### src/rtl/seg7_pkg.sv
// Shared constants for the four-digit seven-segment scanner.
//   FONT_TAB : active-low g..a patterns for hex digits 0..F
//   AN_OFF   : all anodes disabled (active-low)
//   CX_OFF   : all segments and dp dark (active-low)
//   DP_OFF   : decimal-point bit value when the dp is dark
//   DIGITS   : number of multiplexed digits
package seg7_pkg;

    localparam int DIGITS = 4;

    localparam logic [3:0] AN_OFF = 4'b1111;
    localparam logic [7:0] CX_OFF = 8'hFF;
    localparam logic       DP_OFF = 1'b1;

    // Index = nibble value, bit 6 = g ... bit 0 = a, 0 = segment lit.
    localparam logic [6:0] FONT_TAB [0:15] = '{
        7'h40, 7'h79, 7'h24, 7'h30, 7'h19, 7'h12, 7'h02, 7'h78,
        7'h00, 7'h10, 7'h08, 7'h03, 7'h46, 7'h21, 7'h06, 7'h0E
    };

endpackage

### src/rtl/seg7_font.sv
// Combinational hex-nibble to seven-segment decoder.
//   nibble : hex digit to render
//   seg    : active-low segment pattern, seg[6:0] = g..a
module seg7_font
    import seg7_pkg::*;
(
    input  logic [3:0] nibble,
    output logic [6:0] seg
);

    assign seg = FONT_TAB[nibble];

endmodule

### src/rtl/seg7_scan.sv
// Time-multiplexed driver for a 4-anode / 8-segment display.
// The shown value is snapshotted once per scan frame so a frame never mixes
// old and new digits, and every digit slot starts with a dark guard interval
// so the previous digit's segments cannot ghost onto the next anode.
//   clk        : system clock
//   reset      : asynchronous, active-high reset
//   value      : four hex nibbles, nibble k on digit k (digit 0 rightmost)
//   dp         : per-digit decimal-point request, active-high
//   blank_lz   : 1 = blank leading zero digits (digit 0 always shown)
//   AN         : registered anode enables, active-low
//   CX         : registered segments, active-low, CX[7] = dp, CX[6:0] = g..a
//   frame_tick : one-cycle pulse in the cycle after a snapshot is taken
module seg7_scan
    import seg7_pkg::*;
#(
    parameter int DIV   = 100000,
    parameter int GUARD = 1000,
    parameter int CNT_W = 17
) (
    input  logic              clk,
    input  logic              reset,
    input  logic [15:0]       value,
    input  logic [DIGITS-1:0] dp,
    input  logic              blank_lz,
    output logic [3:0]        AN,
    output logic [7:0]        CX,
    output logic              frame_tick
);

    logic [CNT_W-1:0]  cnt_r;
    logic [1:0]        idx_r;
    logic [15:0]       shadow_value_r;
    logic [DIGITS-1:0] shadow_dp_r;
    logic              shadow_blz_r;
    logic [3:0]        an_r;
    logic [7:0]        cx_r;
    logic              frame_tick_r;

    logic              tick_s;
    logic              snap_s;
    logic [3:0]        nibble_s;
    logic              upper_zero_s;
    logic              blank_s;
    logic              dark_s;
    logic [6:0]        font_s;

    assign tick_s = (cnt_r == CNT_W'(DIV - 1));
    assign snap_s = tick_s && (idx_r == 2'd3);

    // Select the active nibble and decide whether it is a leading zero:
    // digit k is blanked only when nibbles k..3 are all zero.
    always_comb begin
        nibble_s     = 4'h0;
        upper_zero_s = 1'b0;
        case (idx_r)
            2'd0: begin
                nibble_s     = shadow_value_r[3:0];
                upper_zero_s = 1'b0;
            end
            2'd1: begin
                nibble_s     = shadow_value_r[7:4];
                upper_zero_s = (shadow_value_r[15:4] == 12'h000);
            end
            2'd2: begin
                nibble_s     = shadow_value_r[11:8];
                upper_zero_s = (shadow_value_r[15:8] == 8'h00);
            end
            2'd3: begin
                nibble_s     = shadow_value_r[15:12];
                upper_zero_s = (shadow_value_r[15:12] == 4'h0);
            end
            default: begin
                nibble_s     = 4'h0;
                upper_zero_s = 1'b0;
            end
        endcase
    end

    assign blank_s = shadow_blz_r && upper_zero_s;
    assign dark_s  = (cnt_r < CNT_W'(GUARD)) || blank_s;

    seg7_font u_font (
        .nibble (nibble_s),
        .seg    (font_s)
    );

    // Prescaler, digit index and once-per-frame input snapshot.
    always_ff @(posedge clk or posedge reset) begin
        if (reset) begin
            cnt_r          <= '0;
            idx_r          <= 2'd0;
            shadow_value_r <= 16'h0000;
            shadow_dp_r    <= '0;
            shadow_blz_r   <= 1'b0;
            frame_tick_r   <= 1'b0;
        end else begin
            if (tick_s) begin
                cnt_r <= '0;
                idx_r <= idx_r + 2'd1;
            end else begin
                cnt_r <= cnt_r + CNT_W'(1);
            end
            if (snap_s) begin
                shadow_value_r <= value;
                shadow_dp_r    <= dp;
                shadow_blz_r   <= blank_lz;
            end
            frame_tick_r <= snap_s;
        end
    end

    // Registered anode/segment drive; one cycle behind the scan state.
    always_ff @(posedge clk or posedge reset) begin
        if (reset) begin
            an_r <= AN_OFF;
            cx_r <= CX_OFF;
        end else if (dark_s) begin
            an_r <= AN_OFF;
            cx_r <= CX_OFF;
        end else begin
            an_r <= ~(4'b0001 << idx_r);
            cx_r <= {(shadow_dp_r[idx_r] ? ~DP_OFF : DP_OFF), font_s};
        end
    end

    assign AN         = an_r;
    assign CX         = cx_r;
    assign frame_tick = frame_tick_r;

endmodule

### config.mk
export PLATFORM = ihp-sg13g2
export DESIGN_NAME = seg7_scan
export DESIGN_NICKNAME = d
export VERILOG_FILES = /design/src/rtl/seg7_pkg.sv /design/src/rtl/seg7_font.sv /design/src/rtl/seg7_scan.sv
export SDC_FILE = /design/constraint.sdc
export NUM_CORES = 1
export LEC_CHECK = 0
export ABC_CLOCK_PERIOD_IN_PS = 4600
export CORE_ASPECT_RATIO = 0.6
export CORE_MARGIN = 20
export CORE_UTILIZATION = 55
export CTS_CLUSTER_SIZE = 6
export DETAILED_ROUTE_END_ITERATION = 10
export DONT_BUFFER_PORTS = 1
export PLACE_DENSITY = 0.75
export SKIP_CTS_REPAIR_TIMING = 1
export SKIP_LAST_GASP = 1
export SLEW_MARGIN = 10
export SYNTH_ARGS = -nofsm -noshare
export SYNTH_HDL_FRONTEND = slang
export SYNTH_SLANG_ARGS = --single-unit
### constraint.sdc
create_clock -name clk -period 4.6 [get_ports clk]
set_clock_uncertainty 0.15 [all_clocks]
set_input_delay 0.46 -clock clk [delete_from_list [all_inputs] [get_ports clk]]
set_output_delay 0.46 -clock clk [all_outputs]
set_load 0.01 [all_outputs]
==> run_results.csv, run 1 <==
group,metric,value,unit
run_status,status,"completed",
clock_network,root_buffer,"buf_4",
die,pin_count,36,
yosys,netlist_instances,210,
die,core_area,0.00743,sq mm
placement,placed_cell_area,0.00448,sq mm
grt,grt.total_usage,6.02,%
grt,antenna_found_initial,0,
yosys,syn_area,0.00445,sq mm
worst_hold_path,hold_class,"flip-flop to flip-flop",
sta,maxSlewHeadroom,86.2,%
pwr,power.density,171,mW/mm^2
worst_setup_path,critPathRequiredTime,4570,ps
sta,setup_violations,0,
worst_setup_path,worstPathArrival,1890,ps
yosys,synth.top_cell.area_share,58.4,%
sta,fin_setup_tns,0,ps
worst_setup_path,cp_max_fo,8,
worst_setup_path,critPathKind,"flip-flop to flip-flop",
placement,hpwl,5.51,mm
clock_network,clk_latency,240,ps
sta,drv_fanout,0,
yosys,yosys.cell_count.top_type,"dfrbpq_1",
route,ant_nets,0,
worst_setup_path,startpoint_type,"flip-flop",
pwr,p_leak,199,nW
route,wire_per_inst,30.2,um
die,tapCellCount,0,
yosys,yosys.area_share.simple,15.9,%
yosys,synth_ff_type,"dfrbpq_1",
yosys,synth_compound_area_share,2.37,%
clock_network,htreeDepth,3,
yosys,synth_fp_nets,233,
worst_setup_path,end_kind,"flip-flop",
cells_and_area,fin_area,0.00463,sq mm
route,routed_wl,7.00,mm
grt,grt_pass1_wl,11.2,mm
die,die_w,156,um
yosys,synth.distinct_cells,29,
yosys,synth_comb_area_leader,"simple AND/OR/NAND/NOR gates",
yosys,synth.area.top_cells,"dfrbpq_1 58%, mux2_1 9.0%, mux4_1 4.3%, xnor2_1 3.9%, nor2_1 2.4%",
clock_network,path_clk_slew,50,ps
sta,period_needed,1930,ps
grt,overflow,0,
clock_network,clock_path_buffers,2,
die,fp-row-count,17,
yosys,ys_ff_latch,53,
cells_and_area,diodes,0,
placement,gp_congestion,0.522,
clock_network,clock-sinks,53,
job,maxCapViolCount,0,
die,die_area,0.0171,sq mm
sta,rsz0062_at_grt,"no",
sta,drv_slew,0,
sta,worstMarginPinSlew,345,ps
route,drt_pass1_iterations,4,
sta,max_freq,519,MHz
die,start_util,59.8,%
cells_and_area,syn_to_final_growth,4.16,%
yosys,seq_area_frac_synth,58.4,%
yosys,netlist_top_cells_count,"53 x dfrbpq_1, 22 x mux2_1, 19 x inv_1, 15 x nor2_1",
clock_network,cts_made_buffers,9,
grt,grt_max_degree,9,
route,drc_errors,0,
die,dieHeight,110,um
pwr,ir_drop,0.00113,V
route,route.vias.total,1537,
yosys,synth_top_area_cell,"dfrbpq_1",
route,drtIter0Drc,70,
sta,period_share,41.9,%
route,vias_per_cell,6.63,
cells_and_area,fillers,349,
yosys,yosysWarnings,1,
grt,grt_pass1_vias,1649,
sta,timing_hold_violations_final,0,
yosys,synth_xor_area_share,5.55,%
cells_and_area,final_layout_size_suffix_gt1_share,6.03,%
yosys,syn_avg_cell_area,21.2,sq um
placement,io_buffers,0,
yosys,synth.mux.area_fraction,13.7,%
cells_and_area,fin_nets,254,
clock_network,tritoncts,"built",
[worst max-delay path, stage by stage, from the launching register on]
cell	delay (ps)
dfrbpq_1	230
nand4_1	330
nor2_1	130
nand4_1	230
nor2_2	270
buf_1	250
mux2_1	210
[flip-flops by register name (all words and copies together), names as in the netlist]
| name | count |
|---|---|
| shadow_value_r | 16 |
| AN | 4 |
| shadow_dp_r | 4 |
| CX | 8 |
| shadow_blz_r | 1 |
| idx_r | 2 |
| frame_tick | 1 |
| cnt_r | 17 |
[path summary, 6_finish.rpt]
check,start,to,slack [ps],cells past startpoint
max,cnt_r[0]$_DFF_PP0_,shadow_value_r[2]$_DFFE_PP0P_,2670,6
max in group asynchronous,reset,cnt_r[8]$_DFF_PP0_,3110,5
min,cnt_r[14]$_DFF_PP0_,cnt_r[14]$_DFF_PP0_,150,1
max reg2reg,cnt_r[0]$_DFF_PP0_,shadow_value_r[2]$_DFFE_PP0P_,2670,6
min in group asynchronous,reset,shadow_value_r[10]$_DFFE_PP0P_,330,1
min reg2reg,cnt_r[14]$_DFF_PP0_,cnt_r[14]$_DFF_PP0_,150,1
[cells by family after synthesis]
kind of cell	after synthesis
simple gates	77
xor+xnor	17
mux	28
buf+inv	25
compound gates	10
flops	53
[cell usage in the layout (no fill, tap or decap)]
cell type	netlist	routed
dfrbpq_1	53	53
inv_1	19	22
mux2_1	22	22
buf_1	3	16
nor2_1	15	15
nand2_1	12	12
xnor2_1	12	12
nor3_1	9	9
buf_4	0	9
nand4_1	8	8
nand3_1	7	7
nor4_1	6	6
nor2b_1	5	5
mux4_1	5	5
nand2b_1	5	5
xor2_1	5	5
o21ai_1	4	4
and2_1	3	3
a21oi_1	3	3
and3_1	2	2
a221oi_1	2	2
nor4_2	1	1
nor2_2	1	1
or2_2	1	1
a21o_1	1	1
or2_1	1	1
nor3_2	1	1
mux2_2	1	1
[cell type report]
| type | count | area (sq um) | share of cell area, % |
|---|---|---|---|
| clock buffer | 9 | 131 | 2.82 |
| clock inverter | 3 | 16.3 | 0.353 |
| inverter | 19 | 103 | 2.23 |
| multi-input combinational | 132 | 1670 | 36.0 |
| sequential | 53 | 2600 | 56.1 |
| timing repair buffer | 16 | 116 | 2.51 |
[through the flow]
step / setup WS (ps) / cells / total power [mW] / hold slack, ps / utilization (%)
3_3_place_gp: 2770 / 220 / 0.633 / 134 / 60.3
2_1_floorplan: 2850 / 210 / 0.631 / 119 / -
6_report: 2670 / 232 / 0.791 / 150 / 62.3
4_1_cts: 2680 / 232 / 0.796 / 152 / 62.3
3_5_place_dp: 2690 / 220 / 0.633 / 136 / 60.3
5_1_grt: 2560 / 232 / 0.809 / 170 / 62.3
[report_power, final]
part	internal, mW	switching, mW
combinational	0.00118	0.00647
sequential	0.617	0
clock	0.0740	0.0918
[routing by layer]
layer   up-vias  track usage (%)  routed length [um]
Metal4        0                0                  37
Metal1      809                -                   -
Metal5        -                0                   0
Metal3        8             10.3                3470
Metal2      720             14.2                3490
Power figures use the tool's default switching activity.
==> inputs of run 2 (changes only) <==
- ABC_CLOCK_PERIOD_IN_PS: 4600 -> 1950
- clock period: 4.6 -> 1.95 ns (I/O delays scaled with it)
==> run_results.csv, run 2 (synthesized netlist as in run 1, its figures left out) <==
group,metric,value,unit
run_status,status,"completed",
route,vias_per_cell,6.42,
route,wl_metal2,3.53,mm
cells_and_area,syn_to_final_growth,12.0,%
sta,drv_fanout,0,
grt,overflow,0,
route,ant_nets,0,
job,maxCapViolCount,0,
clock_network,tritoncts,"built",
sta,fin_setup_tns,0,ps
clock_network,path_clk_slew,50,ps
placement,placed_cell_area,0.00449,sq mm
cells_and_area,fin_nets,275,
clock_network,clk_latency,240,ps
worst_setup_path,critPathRequiredTime,1910,ps
clock_network,clock-sinks,53,
worst_setup_path,end_kind,"flip-flop",
clock_network,root_buffer,"buf_4",
sta,hold_ws,83.0,ps
cells_and_area,final_cells,253,
worst_hold_path,hold_class,"input port to asynchronous set/reset pin",
die,tapCellCount,0,
worst_setup_path,worstPathArrival,1670,ps
die,die_w,156,um
pwr,power.density,381,mW/mm^2
sta,period_share,87.8,%
die,core_area,0.00743,sq mm
clock_network,cts_made_buffers,9,
route,routed_wl,6.93,mm
sta,setup_violations,0,
placement,gp_congestion,0.519,
sta,period_needed,1710,ps
pwr,p_leak,187,nW
grt,grt.total_usage,5.55,%
die,start_util,59.8,%
sta,worstMarginPinSlew,308,ps
placement,io_buffers,0,
placement,place_ws,251,ps
route,wl_metal4,134,um
placement,placedCellCount,220,
cells_and_area,layout_common_cells,"53 x dfrbpq_1, 22 x inv_1, 22 x mux2_1, 21 x dlygate4sd3_1, 15 x nor2_1",
route,dr.max_layer_used,"Metal4",
sta,maxSlewHeadroom,87.7,%
cells_and_area,layout_commonest_cell,"dfrbpq_1",
clock_network,clock_path_buffers,2,
sta,rsz0062_at_grt,"no",
cells_and_area,final_layout_size_suffix_gt1_share,7.11,%
clock_network,htreeDepth,3,
cells_and_area,largest_reg_flops,17,
sta,timing_hold_violations_final,0,
cells_and_area,diodes,0,
sta,fin_ws,237,ps
pwr,finalPower,1.90,mW
die,dieHeight,110,um
die,die_area,0.0171,sq mm
route,route.vias.total,1625,
sta,max_freq,584,MHz
die,pin_count,36,
route,drt_pass1_iterations,4,
cells_and_area,fin_area,0.00498,sq mm
route,route.metal3.wl,3.26,mm
worst_setup_path,cp_max_fo,8,
grt,grt_pass1_vias,1575,
route,drtIter0Drc,73,
grt,antenna_found_initial,0,
grt,grt_pass1_wl,10.5,mm
sta,drv_slew,0,
worst_setup_path,critPathKind,"flip-flop to flip-flop",
worst_setup_path,startpoint_type,"flip-flop",
route,drc_errors,0,
die,fp-row-count,17,
cells_and_area,final_util,67.0,%
placement,hpwl,5.35,mm
route,wire_per_inst,27.4,um
grt,grt_max_degree,9,
cells_and_area,regMostFlops,"cnt_r",
pwr,ir_drop,0.00448,V
## run 2: changes by cell type in the layout (fill, tap and decap cells not counted)
cell / before / now
buf_1: 16 / 12
buf_2: 0 / 4
dlygate4sd3_1: 0 / 21
## run 2: layer usage
layer | global-route usage, % | up-vias
Metal1 | - | 852
Metal2 | 13.3 | 739
Metal3 | 9.35 | 34
Metal4 | 0 | 0
Metal5 | 0 | -
## run 2: layout make-up
cell class | count | area [sq um]
sequential | 53 | 2600
fill | 319 | 2450
inverter | 19 | 103
clock buffer | 9 | 131
clock inverter | 3 | 16.3
multi-input combinational | 132 | 1670
timing repair buffer | 37 | 466
## run 2: path summary, 6_finish.rpt
path,start,end,slack [ps],cells after the start
hold reg to reg,cnt_r[0]$_DFF_PP0_,cnt_r[0]$_DFF_PP0_,160,1
setup / recovery,cnt_r[11]$_DFF_PP0_,shadow_value_r[0]$_DFFE_PP0P_,240,5
setup reg to reg,cnt_r[11]$_DFF_PP0_,shadow_value_r[0]$_DFFE_PP0P_,240,5
hold / removal,reset,shadow_blz_r$_DFFE_PP0P_,80,1
max in group asynchronous,reset,CX[6]$_DFF_PP1_,1070,3
min in group clk,cnt_r[0]$_DFF_PP0_,cnt_r[0]$_DFF_PP0_,160,1
## run 2: report_power, final
part | switching, mW | internal [mW]
Combinational | 0.0183 | 0.0255
Clock | 0.225 | 0.175
Sequential | 0 | 1.46
Total | 0.243 | 1.66
## run 2: worst max-delay path, cell delays in order, from the launching register on
cell	delay, ps
dfrbpq_1	210
nor4_1	280
nand4_1	280
nor2_2	270
buf_2	210
mux2_1	190
==> inputs of run 3 (changes only) <==
- CTS_BUF_LIST: default -> sg13g2_buf_2
==> run_results.csv, run 3 (synthesized netlist as in run 1, its figures left out) <==
group,metric,value,unit
clock_network,clk_latency,270,ps
grt,grt.total_usage,5.70,%
grt,overflow,0,
placement,io_buffers,0,
cells_and_area,final_layout_size_suffix_gt1_share,7.11,%
die,fp-row-count,17,
worst_hold_path,hold_class,"input port to asynchronous set/reset pin",
worst_setup_path,critPathBufInv,1,
die,tapCellCount,0,
worst_setup_path,worstPathArrival,1720,ps
worst_setup_path,cp_max_fo,8,
clock_network,clock-sinks,53,
clock_network,clock_path_buffers,2,
placement,hpwl,5.35,mm
run_status,status,"completed",
die,start_util,59.8,%
sta,max_freq,578,MHz
clock_network,cts_made_buffers,9,
grt,antenna_found_initial,0,
die,die_area,0.0171,sq mm
sta,drv_fanout,0,
worst_setup_path,crit_path_frequent_cell,"nand4_1",
sta,timing_hold_violations_final,0,
route,ant_nets,0,
sta,drv_slew,0,
die,pin_count,36,
grt,top_usage_layer,"Metal2",
worst_setup_path,cp_slowest_cell,"dfrbpq_1",
sta,maxSlewHeadroom,87.7,%
sta,worstMarginPinSlew,308,ps
grt,grt_pass1_wl,10.6,mm
worst_setup_path,critPathRequiredTime,1940,ps
cells_and_area,syn_to_final_growth,10.9,%
placement,gp_congestion,0.519,
route,drt_pass1_iterations,4,
worst_setup_path,crit_chain,"nand4_1 > nor2_1 > nand4_1 > nor2_2 > buf_2 > mux2_1",
worst_setup_path,max_stage_delay,270,ps
grt,grt_pass1_vias,1569,
sta,period_share,88.7,%
grt,grtUsagemetal3,9.30,%
clock_network,htreeDepth,3,
sta,period_needed,1730,ps
pwr,p_leak,189,nW
cells_and_area,diodes,0,
worst_setup_path,end_kind,"flip-flop",
cells_and_area,final_cells,253,
cells_and_area,layout_commonest_cell,"dfrbpq_1",
cells_and_area,fin_nets,275,
cells_and_area,regMostFlops,"cnt_r",
job,maxCapViolCount,0,
grt,grt_use_metal2,14.0,%
pwr,ir_drop,0.00378,V
sta,rsz0062_at_grt,"no",
worst_setup_path,critPathKind,"flip-flop to flip-flop",
pwr,finalPower,1.80,mW
route,drtIter0Drc,78,
sta,setup_violations,0,
route,drc_errors,0,
die,core_area,0.00743,sq mm
grt,grt_max_degree,9,
placement,placedCellCount,220,
worst_setup_path,startpoint_type,"flip-flop",
cells_and_area,fillers,323,
worst_setup_path,crit_family,"simple AND/OR/NAND/NOR gates",
sta,fin_setup_tns,0,ps
die,die_w,156,um
clock_network,root_buffer,"buf_2",
route,wire_per_inst,27.8,um
cells_and_area,layout_common_cells,"53 x dfrbpq_1, 22 x inv_1, 22 x mux2_1, 21 x dlygate4sd3_1, 15 x nor2_1",
clock_network,tritoncts,"built",
die,dieHeight,110,um
cells_and_area,multi_input_area,0.00167,sq mm
worst_setup_path,regToRegStartpoint,"cnt_r[7]$_DFF_PP0_",
cells_and_area,largest_reg_flops,17,
cells_and_area,seqCellArea,0.00260,sq mm
route,route.vias.total,1648,
pwr,power.density,365,mW/mm^2
route,vias_per_cell,6.51,
worst_setup_path,cp-startpoint,"cnt_r[7]$_DFF_PP0_",
route,routed_wl,7.04,mm
grt,metal4_usage,0,%
clock_network,path_clk_slew,80,ps
-- run 3: final cells by class --
cell class	count	share of cell area (%)
Clock buffer	9	1.66
Clock inverter	3	0.331
Inverter	19	2.10
Multi-Input combinational cell	132	33.8
Sequential cell	53	52.6
Timing Repair Buffer	37	9.46
-- run 3: where the power goes --
part	switching [mW]	total [mW]	internal [mW]
registers	0	1.44	1.44
clock network	0.216	0.313	0.0965
logic	0.0185	0.0440	0.0255
-- run 3: worst paths after layout --
| path | to | slack (ps) | cells after the start |
|---|---|---|---|
| setup / recovery | shadow_value_r[0]$_DFFE_PP0P_ | 220 | 6 |
| hold / removal | idx_r[0]$_DFFE_PP0P_ | 30 | 1 |
| setup reg to reg | shadow_value_r[0]$_DFFE_PP0P_ | 220 | 6 |
| hold reg to reg | cnt_r[0]$_DFF_PP0_ | 160 | 1 |
| max in group asynchronous | CX[6]$_DFF_PP1_ | 1120 | 3 |
| min in group clk | cnt_r[0]$_DFF_PP0_ | 160 | 1 |
-- run 3: metrics by stage --
stage	worst slack, ps	cell area [sq um]	util (%)	hold WS [ps]
floorplan	469	4450	-	119
global placement	323	4490	60.4	131
detailed placement	251	4490	60.4	141
CTS	226	4590	61.7	-116
global route	64.0	4930	66.3	26.8
finish	220	4930	66.3	34.1
-- run 3: layer usage --
layer,vias up,routed length (um)
Metal1,851,-
Metal2,748,3580
Metal3,49,3220
Metal4,0,234
Metal5,-,0
-- run 3: worst reg2reg max path, delay by kind of cell, from the launching register on --
kind	cells	stage delay, ps
buffers and inverters	1	210
and+or+nand+nor	4	780
DFF	1	270
muxes	1	200
